<file path="config.mk">
export PLATFORM = asap7
export DESIGN_NAME = mul_arbiter
export DESIGN_NICKNAME = d
export VERILOG_FILES = /design/src/rtl/mul_arbiter.sv
export SDC_FILE = /design/constraint.sdc
export NUM_CORES = 1
export LEC_CHECK = 0
export ABC_CLOCK_PERIOD_IN_PS = 630
export BUFFER_PORTS_ARGS = -buffer_cell BUFx2_ASAP7_75t_R
export CAP_MARGIN = 20
export CELL_PAD_IN_SITES_DETAIL_PLACEMENT = 2
export CELL_PAD_IN_SITES_GLOBAL_PLACEMENT = 2
export CORE_AREA = 2 2 28.4 28.6
export CORNER = WC
export CTS_BUF_LIST = BUFx16f_ASAP7_75t_R
export DETAILED_ROUTE_END_ITERATION = 8
export DIE_AREA = 0 0 30.4 30.6
export GPL_ROUTABILITY_DRIVEN = 0
export GPL_TIMING_DRIVEN = 0
export PLACE_DENSITY = 0.91
export SYNTH_ARGS = -nofsm -noshare
export SYNTH_HDL_FRONTEND = slang
export SYNTH_SLANG_ARGS = --single-unit
</file>
<file path="constraint.sdc">
# times in ps, capacitances in fF
create_clock -name clk -period 630 [get_ports clk]
set_input_delay 126 -clock clk [delete_from_list [all_inputs] [get_ports clk]]
set_output_delay 126 -clock clk [all_outputs]
set_load 5 [all_outputs]
</file>
<file path="src/rtl/mul_arbiter.sv">
// Two-requester round-robin front end for a shared pipelined multiplier, with credit-gated issue
// and per-requester in-order response FIFOs that resolve the carry-save result.

module mul_arbiter_fifo #(
  parameter int DEPTH = 4,
  parameter int W     = 32
) (
  input  logic         clk,
  input  logic         rst_n,
  input  logic         push,
  input  logic [W-1:0] push_dat,
  input  logic         pop,
  output logic         empty,
  output logic         full,
  output logic         drop,
  output logic [W-1:0] head
);
  localparam int AW = $clog2(DEPTH);
  localparam int CW = $clog2(DEPTH + 1);

  logic [W-1:0]  mem [DEPTH];
  logic [AW-1:0] wr_ptr, rd_ptr;
  logic [CW-1:0] count;
  logic          do_push, do_pop;

  assign empty = (count == '0);
  assign full  = (count == CW'(DEPTH));
  assign do_pop  = pop && !empty;
  // A pop in the same cycle frees the slot, so a full FIFO still accepts the push.
  assign do_push = push && (!full || do_pop);
  assign drop    = push && !do_push;
  assign head    = mem[rd_ptr];

  always_ff @(posedge clk or negedge rst_n) begin
    if (!rst_n) begin
      wr_ptr <= '0;
      rd_ptr <= '0;
      count  <= '0;
      for (int i = 0; i < DEPTH; i++) mem[i] <= '0;
    end else begin
      if (do_push) begin
        mem[wr_ptr] <= push_dat;
        wr_ptr      <= wr_ptr + 1'b1;
      end
      if (do_pop) rd_ptr <= rd_ptr + 1'b1;
      case ({do_push, do_pop})
        2'b10:   count <= count + 1'b1;
        2'b01:   count <= count - 1'b1;
        default: count <= count;
      endcase
    end
  end
endmodule

module mul_arbiter #(
  parameter int LAT    = 3,
  parameter int FDEPTH = 4
) (
  input  logic        clk,
  input  logic        rst_n,
  input  logic        s0_vld,
  output logic        s0_rdy,
  input  logic [15:0] s0_a,
  input  logic [15:0] s0_b,
  input  logic        s1_vld,
  output logic        s1_rdy,
  input  logic [15:0] s1_a,
  input  logic [15:0] s1_b,
  output logic        m_vld,
  output logic [15:0] m_a,
  output logic [15:0] m_b,
  output logic        m_tag,
  input  logic        m_rvld,
  input  logic        m_rtag,
  input  logic [31:0] m_sum0,
  input  logic [31:0] m_sum1,
  output logic        r0_vld,
  input  logic        r0_rdy,
  output logic [31:0] r0_prod,
  output logic        r1_vld,
  input  logic        r1_rdy,
  output logic [31:0] r1_prod,
  output logic        busy,
  output logic        err
);
  localparam int CW = $clog2(FDEPTH + 1);

  // LAT is informational: result timing is owned by the multiplier.
  if (FDEPTH < 2 || (FDEPTH & (FDEPTH - 1)) != 0 || LAT < 0) begin : g_param_chk
    $error("mul_arbiter: FDEPTH must be a power of 2 and at least 2");
  end

  logic [CW-1:0] cred0, cred1;
  logic          ptr;
  logic          elig0, elig1, win0, win1;
  logic          pop0, pop1, empty0, empty1, full0, full1, drop0, drop1;
  logic [31:0]   sum;

  assign elig0 = s0_vld && (cred0 != '0);
  assign elig1 = s1_vld && (cred1 != '0);
  assign win0  = elig0 && (!elig1 || !ptr);
  assign win1  = elig1 && (!elig0 || ptr);
  assign s0_rdy = win0;
  assign s1_rdy = win1;

  always_ff @(posedge clk or negedge rst_n) begin
    if (!rst_n) begin
      m_vld <= 1'b0;
      m_a   <= '0;
      m_b   <= '0;
      m_tag <= 1'b0;
      ptr   <= 1'b0;
    end else begin
      m_vld <= win0 || win1;
      if (win0 || win1) begin
        m_a   <= win1 ? s1_a : s0_a;
        m_b   <= win1 ? s1_b : s0_b;
        m_tag <= win1;
        ptr   <= win0;
      end
    end
  end

  assign pop0 = r0_vld && r0_rdy;
  assign pop1 = r1_vld && r1_rdy;

  // A credit is held from issue until the response leaves its FIFO.
  always_ff @(posedge clk or negedge rst_n) begin
    if (!rst_n) begin
      cred0 <= CW'(FDEPTH);
      cred1 <= CW'(FDEPTH);
    end else begin
      case ({win0, pop0})
        2'b10:   cred0 <= cred0 - 1'b1;
        2'b01:   cred0 <= cred0 + 1'b1;
        default: cred0 <= cred0;
      endcase
      case ({win1, pop1})
        2'b10:   cred1 <= cred1 - 1'b1;
        2'b01:   cred1 <= cred1 + 1'b1;
        default: cred1 <= cred1;
      endcase
    end
  end

  assign sum = m_sum0 + m_sum1;

  mul_arbiter_fifo #(.DEPTH(FDEPTH), .W(32)) u_fifo0 (
    .clk(clk), .rst_n(rst_n),
    .push(m_rvld && !m_rtag), .push_dat(sum), .pop(pop0),
    .empty(empty0), .full(full0), .drop(drop0), .head(r0_prod)
  );

  mul_arbiter_fifo #(.DEPTH(FDEPTH), .W(32)) u_fifo1 (
    .clk(clk), .rst_n(rst_n),
    .push(m_rvld && m_rtag), .push_dat(sum), .pop(pop1),
    .empty(empty1), .full(full1), .drop(drop1), .head(r1_prod)
  );

  assign r0_vld = !empty0;
  assign r1_vld = !empty1;

  always_ff @(posedge clk or negedge rst_n) begin
    if (!rst_n) err <= 1'b0;
    else        err <= err || drop0 || drop1;
  end

  assign busy = (cred0 != CW'(FDEPTH)) || (cred1 != CW'(FDEPTH)) || m_vld;
endmodule

</file>
# Yosys cells after proc, flatten, opt, wreduce, memory -nomap -nowiden
# Cells that the tools add are included.
# classes
n_addsub,13
mul,0
n_div,0
n_lt_le_gt_ge,6
eq_ne,12
shifts,0
n_mux,18
n_bitwise,4
reduce_logical,43
# ops
operator,count
$bwmux 128,2
$mux 32,6
$bmux 32 s2,2
$demux 32 s2,2
$add 32x32->32,1
$mux 16,2
$pmux 3 s2,4
$logic_and 1x1->1,16
$add 3x1->3 const B,4
$ge 3x3->1 const B,4
$not 2->3,4
$sub 3x1->3 const B,4
$logic_not 1->1,10
$logic_or 1x1->1,9
$add 2x1->2 const B,4
$eq 2x1->1 const B,4
$eq 2x2->1 const B,4
$reduce_bool 2->1,4
$eq 3x3->1 const B,2
$logic_not 3->1,2
$lt 3x1->1 const B,2
$ne 3x3->1 const B,2
$reduce_bool 3->1,2
# totals
register_bits,312
latch_bits,0
ramBits,0
mem_bits_ro,0
inputBits,136
out_inout_bits,104
elab_cells,118
n_memories,0

# Longest topological paths before layout
# Gate-level depths: netlist (run 1).
# logic_depth
depth_word,10
depth_mapped,10
ltp_nobuf,9

# Modules after synthesis
# Synthesis (run 1) repeated with hierarchy kept, for this count alone.
# unflattened
cells_unflattened,1931
hier_area_um2,273.054
# by_module_without_submodules
module,n_inst,cells_per_inst,area_each_um2,seq_area_each_um2
mul_arbiter_fifo,2,727,105.720,51.176
mul_arbiter,1,477,61.615,15.921

# Worst setup path before layout (run 1)
# Ideal clock, no wire load.
# synth_timing
path_type,input port to flip-flop
startpoint,input port m_sum0[0]
endpoint,register u_fifo0.mem[58] (netlist name)
setup_ps,34.1
arrival_ps,551.6
t_required_ps,595.9
setup_slack_ps,44.3
cell_stages,9
path_buffers,0
cell_sequence,AND2x2 -> FAx1 -> INVx1 -> AO221x1 -> AO32x1 -> AO211x2 -> AO221x1 -> XOR2x2 -> OA21x2
# synth_via
elab_chain_len,2
# synth_lines
element,line,source
start: declaration,75,"input logic [31:0] m_sum0,"
$add 32x32->32,146,assign sum = m_sum0 + m_sum1;
$bwmux 128,42,mem[wr_ptr] <= push_dat;
end signal: indexed assignment,42,
end: declaration,21,logic [W-1:0] mem [DEPTH];
# Every way passes these cells.
# A chain may end at the register's enable or synchronous reset.

# Worst setup path in the final report (run 1)
# layout_timing
startpoint,register u_fifo0.rd_ptr[0]
endpoint,output port r0_prod[28]
# layout_via
elab_chain_len,4
# layout_lines
element,line,source
start: declaration,22,"logic [AW-1:0] wr_ptr, rd_ptr;"
start signal: assignment,45,if (do_pop) rd_ptr <= rd_ptr + 1'b1;
$not 2->3 (implied by the code),32,assign head = mem[rd_ptr];
$bmux 32 s2,32,
$mux 32 (implied by the code) (2 in a row),32,
end: declaration,79,"output logic [31:0] r0_prod,"
# Every way passes these cells. The select of a mux whose other input is x is not followed.

==> out/metrics.yaml, run 1 <==
grt_pass1_wl_mm: 12.36
rr_startpoint: "u_fifo1.count[2]"
cp_cell_sequence: "BUFx2 > BUFx3 > NAND2x1 > OA211x2 > AO21x1 > BUFx2"
syn_area_per_cell_um2: 0.1388
drc: 0
wl_mm: 8.350
worstSkewPairLatency_ps: 102
wl_per_cell_um: 2.956
n_antenna_cell: 0
area_delta_synth_final_pct: 17.38
pin_count: 240
synth_top_area_share_pct: 42.81
drt_first_pass_iters: 4
ff2ff_path_depth: 8
cts_sinks: 312
netSwitchingFraction_pct: 40.85
vias_per_cell: 7.530
multi_input_comb_area_um2: 140.0
internal_power_mw: 1.706
hold_viol: 0
synth_seq_cells: 312
vias: 21270
power_density_nw_per_um2: 8911
cpMostUsedCell: "BUFx2"
relSlewSlack_pct: 39.76
yosys.area.top_type: "DFFASRHQNx1"
post-route-min-period_ps: 614.4
hold_class: "in2async"
dp_hpwl_mm: 6.446
outcome: "completed"
die_h_um: 30.60
setup_viol: 0
fin_area_um2: 324.3
ant_nets: 0
initial_utilization_pct: 40.12
start_kind: "flop"
critPathSlowestCell: "DFFASRHQNx1"
rsz0062_at_grt: "true"
switchingPower_mw: 1.181
dp_cells: 2787
synthesis.area_um2: 276.3
crit_path_max_fanout: 10
grt_use_total_pct: 10.41
fin_nets: 2708
final.fill_count: 4484
syn_inst: 1990
setup_ws_ps: 15.58
worst_ep_required_time_ps: 504
ir_worst_vdd_uv: 3239
fmax_mhz: 1628
power_frac_clock_pct: 12.3
end_kind: "primary output"
cts-root-buf: "BUFx16f"
instances_no_fill: 2825
slowest_delay_ps: 101
leakagePower_nw: 2950
ctsHoldBuffers: 0
cts_buffers: 20
yosysSeqAreaShare_pct: 42.81
cts_tree: "built"
ys.flop_type: "DFFASRHQNx1"
dpl_cell_area_um2: 316.3
maxCapViolCount: 0
core_um2: 688.7
ys_warn_count: 1
clock_skew_ps: 9.733
synthDistinctLibCells: 43
r2r-end: "u_fifo1.mem[23]"
buffer_ports.inserted: 239
drive_gt1_share_pct: 36.52
die_x_um: 30.40
combPwrFrac_pct: 54.7
pwr-share-seq_pct: 33.0
first_iter_violations: 398
num_rows: 97
grt_pass1_vias: 20620
grt_max_degree: 72
clk_pin_slew_ps: 21
crit_type: "reg2out"
ys_async_sr_fraction_pct: 100.0
clock_path_buffers: 3
gr-total-overflow: 0
post-route-period-util_pct: 97.53
final-max-slew-violation-count: 0
regArea_um2: 118.3
arrival_ps: 488
r2r_slack_ps: 46
tightest_slew_ps: 192.8
post-place-ws_ps: -51.13
synthTopCellsByArea: "DFFASRHQNx1, NAND2x1, OA21x2, AO21x1, OA211x2"
htree_levels: 1
dieArea_um2: 930.2
==> power groups by stage <==
stage	Clock, mW	Sequential (mW)	Combinational, mW
final	0.356	0.954	1.58
after global routing	0.371	0.968	1.66
after CTS	0.357	0.955	1.59
after detailed placement	0	0.966	1.57
after global placement	0	0.966	1.54
after floorplan	0	0.940	1.22
==> cell type report <==
cell class                      count  area share [%]
Buffer                            122           2.877
Clock buffer                       21           2.077
Clock inverter                     12          0.2652
Inverter                          196           2.643
Multi-Input combinational cell   1357           43.18
Sequential cell                   312           36.47
Tap cell                          243           2.185
Tie cell                          312           4.208
Timing Repair Buffer              250           6.101
==> cells in the final DEF, fill, tap and decap left out, drive strengths merged, types with 9 or more instances in the layout <==
master and n:
AND3 37, INV 208, AOI22 18, OA31 10, AOI21 13, OA21 221, OA211 77, TIEHI 312
XOR2 42, OR2 17, DFFASRHQN 312, NOR2 101, OR3 13, AO21 224, AO32 34, AND2 86
XNOR2 39, AND4 27, OR4 22, BUF 393, MAJ 27, AOI221 9, NAND2 306, AO221 10
==> critical path, delay by kind of cell (launching register included) <==
family / cells / cell delay (ps)
simple gates: 1 / 20
flops: 1 / 101
buf+inv: 3 / 165
compound gates: 2 / 98
==> stage by stage <==
stage	power, mW	hold WS, ps	setup TNS (ps)	util (%)
global placement	2.504	94.88	-160901	45.65
global route	2.994	35.41	-4.925	47.09
detailed placement	2.536	94.73	-1330	45.92
finish	2.890	38.21	0	47.09
floorplan	2.159	83.16	0	-
CTS	2.901	35.57	0	47.07
==> registers in the layout, summed over array words and instances (netlist names) <==
register and flops:
u_fifo1.wr_ptr 2, m_a 16, m_vld 1, u_fifo0.rd_ptr 2
u_fifo1.count 3, u_fifo0.wr_ptr 2, cred1 3, m_tag 1
u_fifo0.mem 128, ptr 1, u_fifo1.mem 128, err 1
u_fifo0.count 3, u_fifo1.rd_ptr 2, m_b 16, cred0 3
==> worst max-delay path by stage <==
| stage | end | depth (start not counted) | slack (ps) | from |
|---|---|---|---|---|
| 6_report | r0_prod[28] | 6 | 16 | u_fifo0.rd_ptr[0] |
| 5_1_grt | r0_prod[28] | 6 | -2 | u_fifo0.rd_ptr[0] |
| 4_1_cts | s0_rdy | 6 | 0.2 | cred0[1] |
| 3_5_place_dp | u_fifo0.mem[58] | 10 | -51 | m_sum0[0] |
| 3_3_place_gp | cred1[2] | 1 | -810 | rst_n |
| 2_1_floorplan | u_fifo0.mem[58] | 9 | 44 | m_sum0[0] |
==> per-layer routing <==
| layer | track usage [%] | share of wire [%] | vias to the layer above | routed length [um] |
|---|---|---|---|---|
| M7 | 0 | 0 | - | 0 |
| M6 | 0 | 0 | 0 | 0 |
| M5 | 2.130 | 3.4 | 2 | 280 |
| M4 | 2.896 | 9.9 | 221 | 824 |
| M3 | 22.94 | 52 | 1249 | 4340 |
| M2 | 22.45 | 35 | 12250 | 2903 |
| M1 | - | - | 7552 | - |
==> synth_stat cells (2+ instances only) <==
library cell and number:
AND2x2 86, AND3x1 35, AND3x2 2, AND4x1 27, AO211x2 7, AO21x1 222
AO21x2 2, AO221x1 10, AO31x2 2, AO32x1 34, AOI211x1 6, AOI21x1 13
AOI221x1 9, AOI22x1 18, BUFx2 117, BUFx3 5, DFFASRHQNx1 312, INVx1 196
MAJx2 27, NAND2x1 306, NOR2x1 100, NOR3x1 2, OA211x2 77, OA21x2 221
OA31x2 10, OAI21x1 2, OR2x2 16, OR3x1 13, OR4x1 18, OR4x2 4
XNOR2x2 38, XOR2x2 42
==> logic make-up (layout without fill, tap and decap cells) <==
logic type,Yosys count,count (layout),share of synthesized area [%]
compound gates,635,635,24.80
simple gates,613,613,19.82
buf+inv,320,601,6.496
flops,312,312,42.81
xor+xnor,81,81,4.707
fa+ha+maj,28,28,1.356
other cells,1,312,0.01583
==> what timing repair did <==
action	CTS	global route
pin swaps	1	1
gates resized for setup	4	3
endpoints found under the hold margin	0	0
endpoints found under the setup margin	28	32
setup buffers	5	2
Note: power is estimated with default switching activity, not from simulation.
==> run 2, diff against run 1 <==
Settings changed: REMOVE_ABC_BUFFERS set to 1.
==> run 2 against run 1 <==
Fmax fell by 2.3%; setup slack worse by 14 ps; total power increased by 5.4%; first-iteration DRC count up 46%; register-to-register slack lost 19 ps; critical path depth rose by 3; via count grew 2.3%; final area grew 3.2%; clock-buffer cell count is the same; combinational power grew 9%; critical path type unchanged; largest cell class unchanged.
==> out/metrics.yaml, run 2 (same netlist as run 1, synthesis figures left out) <==
outcome: "completed"
dp_cells: 2753  # -1.2%
wl_mm: 8.752  # +4.8%
dieArea_um2: 930.2  # unchanged
fin_area_um2: 334.7  # +3.2%
power_density_nw_per_um2: 9099  # +2.1%
worst_ep_required_time_ps: 504  # about the same
final-max-slew-violation-count: 0  # unchanged
grt_pass1_vias: 20820  # +0.98%
cts_sinks: 312  # unchanged
clk_pin_slew_ps: 23  # +3 ps
htree_levels: 1  # unchanged
initial_utilization_pct: 40.12  # unchanged
n_antenna_cell: 0  # unchanged
vias_per_cell: 7.719  # +2.5%
drive_gt1_share_pct: 36.48  # -0.046 points
leakagePower_nw: 3237  # +9.7%
drt_first_pass_iters: 5  # +1
num_rows: 97  # unchanged
post-route-period-util_pct: 99.79  # +2.3 points
wl_per_cell_um: 3.104  # +5.0%
gr-total-overflow: 0  # unchanged
cpMostUsedCell: "BUFx12f"
end_kind: "primary output"
wl_m3_mm: 4.571  # +5.3%
critPathSlowestCell: "DFFASRHQNx1"
post-route-min-period_ps: 628.7  # +14.26 ps
area_delta_synth_final_pct: 21.15
buffer_ports.inserted: 239  # unchanged
ant_nets: 0  # unchanged
pin_count: 240  # unchanged
ctsHoldBuffers: 0  # unchanged
first_iter_violations: 581  # +46%
die_x_um: 30.40  # unchanged
slowest_delay_ps: 94  # -7 ps
ir_worst_vdd_uv: 4200  # +30%
maxCapViolCount: 0  # unchanged
clock_path_buffers: 3  # unchanged
start_kind: "flop"
fmax_mhz: 1591  # -2.3%
hold_viol: 0  # unchanged
arrival_ps: 503  # +14 ps
cts-root-buf: "BUFx16f"
cts_buffers: 21  # +5.0%
tightest_slew_ps: 236.5  # +43.73 ps
critPathBufInv: 6  # +3
grt_pass1_wl_mm: 12.57  # +1.7%
die_h_um: 30.60  # unchanged
grt_use_total_pct: 10.59  # +0.18 points
crit_family: "buffers and inverters"
cts_tree: "built"
instances_no_fill: 2820  # -0.18%
crit_path_max_fanout: 10  # unchanged
clock_skew_ps: 9.541  # -0.1929 ps
relSlewSlack_pct: 26.09  # -14 points
rsz0062_at_grt: "true"
post-place-ws_ps: -63.85  # -12.72 ps
layout_common_cells: "DFFASRHQNx1, TIEHIx1, NAND2x1"
crit_type: "reg2out"
setup_ws_ps: 1.317  # -14.26 ps
cp_cell_sequence: "BUFx6f > BUFx12f > BUFx12f > BUFx12f > BUFx12f > NAND2x2 > OA211x2 > AO21x1 > BUFx3"
hold_class: "in2async"
reg.largest.list: "u_fifo0.mem x128, u_fifo1.mem x128"
timing.hold.ws_ps: 22.43  # -15.78 ps
vias: 21770  # +2.3%
setup_viol: 0  # unchanged
fin_nets: 2701  # -0.26%
utilization_pct: 48.60  # +1.5 points
dpl_cell_area_um2: 321.8  # +1.7%
m4_length_mm: 1.006  # +22%
dp_hpwl_mm: 6.370  # -1.2%
final.fill_count: 4340  # -3.2%
worstSkewPairLatency_ps: 105  # +3 ps
wl_m2_mm: 2.890  # -0.45%
core_um2: 688.7  # unchanged
grt_max_degree: 66  # -8.3%
drc: 0  # unchanged
[run 2: cell count changes in the layout (fill, tap and decap cells not counted), sizes merged]
cell	change
OA21	+1
INV	+1
CKINVDC	+2
BUF	-9
[run 2: layout make-up]
class / count / area, um^2 / area share [%]
inverters: 196 / 8.646 / 2.583
multi-input cells: 1358 / 140.3 / 41.91
tie cells: 312 / 13.65 / 4.077
well taps: 243 / 7.086 / 2.117
clock buffers: 21 / 6.736 / 2.012
flip-flops and latches: 312 / 118.3 / 35.33
clock inverters: 15 / 1.502 / 0.4486
repair buffers: 363 / 38.56 / 11.52
[run 2: through the flow]
step                      total power [mW]  TNS (ps)
final                                3.046         0
after global routing                 3.142    -34.35
after CTS                            3.023    -14.61
after detailed placement             2.591     -1805
after global placement               2.398   -248866
after floorplan                      2.152    -39360
[run 2: timing repair]
action,in CTS,in global routing
setup buffers,26,9
pin swaps,4,2
gates cloned,2,2
hold endpoints to repair,0,0
setup endpoints to repair,58,42
resized for setup,43,20
[run 2: per-layer routing]
layer  GRT usage [%]  vias up  share of wire [%]
M7                 0        -                  0
M1                 -     7542                  -
M6                 0        0                  0
M5             2.274        4                3.2
M3             23.34     1321                 52
M4             4.127      178                 11
M2             21.65    12720                 33
[run 2: path summary, 6_finish.rpt]
kind,start,to,slack (ps),cells past startpoint
setup / recovery,u_fifo1.rd_ptr[0],r1_prod[19],1,9
hold / removal,rst_n,m_a[5],22,1
setup reg to reg,u_fifo0.count[2],u_fifo0.mem[87],27,8
hold reg to reg,u_fifo0.mem[30],u_fifo0.mem[30],99,1
max in group asynchronous,rst_n,u_fifo1.mem[88],388,3
min in group clk,s0_a[9],m_a[9],51,2
[run 2: power by group]
group	total [mW]	internal, mW	switching (mW)
combinational	1.72	0.840	0.874
clock	0.365	0.187	0.178
sequential	0.964	0.794	0.169
==> run 3, diff against run 2 <==
Settings changed: CORE_AREA 2 2 28.4 28.6 to 2 2 28.3 28.5, DIE_AREA 0 0 30.4 30.6 to 0 0 30.3 30.5, PLACE_DENSITY 0.91 to 0.9, SYNTH_HIERARCHICAL set to 1, SYNTH_MINIMUM_KEEP_SIZE set to 0.
==> run 3 against run 2 <==
The run now ends with setup timing unresolved; critical path type unchanged; clock power is essentially flat; cell count down 1.0%; hold slack improved by 3.4 ps; final area down 0.44%; total power grew 1.2%.
==> out/metrics.yaml, run 3 <==
grt_pass1_wl_mm: 13.29  # +5.7%
netSwitchingFraction_pct: 40.82  # +0.72 points
final-max-slew-violation-count: 0  # unchanged
setup_ws_ps: -30.32  # -31.64 ps
tightest_slew_ps: 297.6  # +61.08 ps
cts_buffers: 20  # -4.8%
htree_levels: 1  # unchanged
crit_type: "reg2out"
dp_cells: 2698  # -2.0%
pwr-share-seq_pct: 31.6  # about the same
failed_checks: "setup timing"
timing.hold.ws_ps: 25.82  # +3.388 ps
cts-root-buf: "BUFx16f"
core_um2: 687.3  # -0.21%
leakagePower_nw: 3351  # +3.5%
maxCapViolCount: 0  # unchanged
hold_viol: 0  # unchanged
relSlewSlack_pct: 7.004  # -19 points
post-route-min-period_ps: 660.3  # +31.64 ps
dieArea_um2: 924.2  # -0.65%
drc: 0  # unchanged
cp_cell_sequence: "BUFx6f > BUFx12f > BUFx12f > BUFx12f > BUFx12f > BUFx12f > BUFx12f > OA211x2 > AO21x1 > BUFx3"
synth.most_common_cell: "DFFASRHQNx1"
ff2ff_path_depth: 11  # +3
n_antenna_cell: 0  # unchanged
combPwrFrac_pct: 56.6  # +0.2 points
start_kind: "flop"
layout_common_cells: "DFFASRHQNx1, TIEHIx1, AO21x1"
synthesis.area_um2: 273.1  # -1.2%
pin_count: 240  # unchanged
yosys.area.top_type: "DFFASRHQNx1"
cpMostUsedCell: "BUFx12f"
wl_mm: 9.415  # +7.6%
synth_seq_cells: 312  # unchanged
dp_hpwl_mm: 6.294  # -1.2%
end_kind: "primary output"
cts_tree: "built"
synthTopCellsByArea: "DFFASRHQNx1, AO21x1, AOI21x1, INVx1, OA211x2"
yosysSeqAreaShare_pct: 43.31  # +0.51 points
hold_class: "in2async"
switchingPower_mw: 1.259  # +3.1%
fin_nets: 2672  # -1.1%
fmax_mhz: 1514  # -4.8%
arrival_ps: 534  # +32 ps
worstSkewPairLatency_ps: 105  # about the same
grt_max_degree: 73  # +11%
post-route-period-util_pct: 104.8  # +5.0 points
gr-total-overflow: 0  # unchanged
critPathBufInv: 8  # +2
ant_nets: 0  # unchanged
p_total_mw: 3.083  # +1.2%
reg.largest.list: "u_fifo0/mem x128, u_fifo1/mem x128"
critPathSlowestCell: "DFFASRHQNx1"
crit_family: "buffers and inverters"
internal_power_mw: 1.821  # about the same
power_density_nw_per_um2: 9252  # +1.7%
grt_use_total_pct: 11.41  # +0.82 points
power_frac_clock_pct: 11.9  # about the same
outcome: "finished with violations"
setup_tns_ps: -348.2  # -348.2 ps
final.fill_count: 4268  # -1.7%
drive_gt1_share_pct: 35.40  # -1.1 points
ir_worst_vdd_uv: 3657  # -13%
die_h_um: 30.50  # -0.33%
setup_viol: 24  # +24
wl_per_cell_um: 3.373  # +8.7%
ys_async_sr_fraction_pct: 100.0  # unchanged
synthDistinctLibCells: 45  # +4.7%
crit_path_max_fanout: 6  # -4
vias: 22210  # +2.0%
instances_no_fill: 2791  # -1.0%
yosys-top-cells-count: "DFFASRHQNx1, AO21x1, AOI21x1"
clock_path_buffers: 3  # unchanged
vias_per_cell: 7.958  # +3.1%
rsz0062_at_grt: "true"
first_iter_violations: 543  # -6.5%
syn_inst: 1931  # -3.0%
num_rows: 97  # unchanged
buffer_ports.inserted: 239  # unchanged
slowest_delay_ps: 101  # +7 ps
ctsHoldBuffers: 0  # unchanged
ys.flop_type: "DFFASRHQNx1"
clock_skew_ps: 10.51  # +0.9693 ps
worst_ep_required_time_ps: 504  # about the same
clk_pin_slew_ps: 23  # about the same
die_x_um: 30.30  # -0.33%
ys_warn_count: 34  # +33
area_delta_synth_final_pct: 22.05
initial_utilization_pct: 39.73  # -0.39 points
synth_top_area_share_pct: 43.31  # +0.51 points
crit_cells: 10  # +1
grt_pass1_vias: 21110  # +1.4%
syn_area_per_cell_um2: 0.1414  # +1.8%
post-place-ws_ps: -179.8  # -116.0 ps
cts_sinks: 312  # unchanged
drt_first_pass_iters: 4  # -1
run 3: cell types whose count changed in the layout (fill, tap and decap cells not counted), moves of 14 or more:
cell / before / now
AO21x1: 222 / 306
BUFx6f: 55 / 95
AND2x2: 86 / 68
AO21x2: 2 / 83
OR4x1: 18 / 3
NAND2x1: 305 / 71
AOI21x1: 13 / 200
OR3x1: 13 / 78
AOI22x1: 18 / 1
AND4x1: 27 / 6
OA21x2: 222 / 82
NOR2x1: 99 / 68
BUFx2: 234 / 248
run 3: cell families after synthesis:
kind of cell / share of synthesized area (%)
AOI/OAI and AO/OA: 30.59
other: 0.04806
adders and majority gates: 1.565
xor gates and xnor gates: 4.528
buffers and inverters: 8.068
and+or+nand+nor: 11.89
DFF: 43.31
run 3: timing repair:
| item | CTS | global route |
|---|---|---|
| setup buffers | 50 | 11 |
| cloned | 7 | 3 |
| gates resized for setup | 75 | 29 |
| endpoints found under the setup margin | 243 | 111 |
| pin swaps | 10 | 7 |
run 3: power by group through the flow:
stage	clock network (mW)	registers (mW)	logic, mW
after floorplan	0	1.01	1.12
after global placement	0	1.03	1.37
after detailed placement	0	0.983	1.58
after CTS	0.362	0.967	1.71
after global routing	0.378	0.984	1.81
final	0.366	0.973	1.74
run 3: metal layers:
metal  up-vias  track usage (%)  wire, um
M4         172            5.097      1226
M1        7521                -         -
M3        1624            25.18      4890
M2       12890            22.82      3018
M5           2            2.242       279
M6           0                0         0
M7           -                0         0
run 3: layout make-up:
cell class	count	area (um^2)	share of cell area, %
sequential	312	118.3	35.49
clock inverter	14	1.429	0.4287
tap	243	7.086	2.126
multi-input combinational	1274	133.5	40.07
inverter	201	8.981	2.695
clock buffer	21	6.736	2.021
timing repair buffer	414	43.58	13.08
tie	312	13.65	4.095
run 3: path summary, 6_finish.rpt:
kind,start,endpoint,slack [ps]
hold reg to reg,m_tag,m_tag,103
min in group clk,s0_b[12],m_b[12],48
setup / recovery,u_fifo0/rd_ptr[0],r0_prod[27],-30
setup reg to reg,u_fifo0/count[0],u_fifo0/mem[79],9
max in group asynchronous,rst_n,m_b[3],313
hold / removal,rst_n,u_fifo1/mem[91],26
run 3: metrics by stage:
step | instance area (um^2) | util [%]
after floorplan | 273.4 | -
after global placement | 297.9 | 43.34
after detailed placement | 317.1 | 46.14
after CTS | 332.0 | 48.31
after global routing | 333.3 | 48.49
final | 333.3 | 48.49
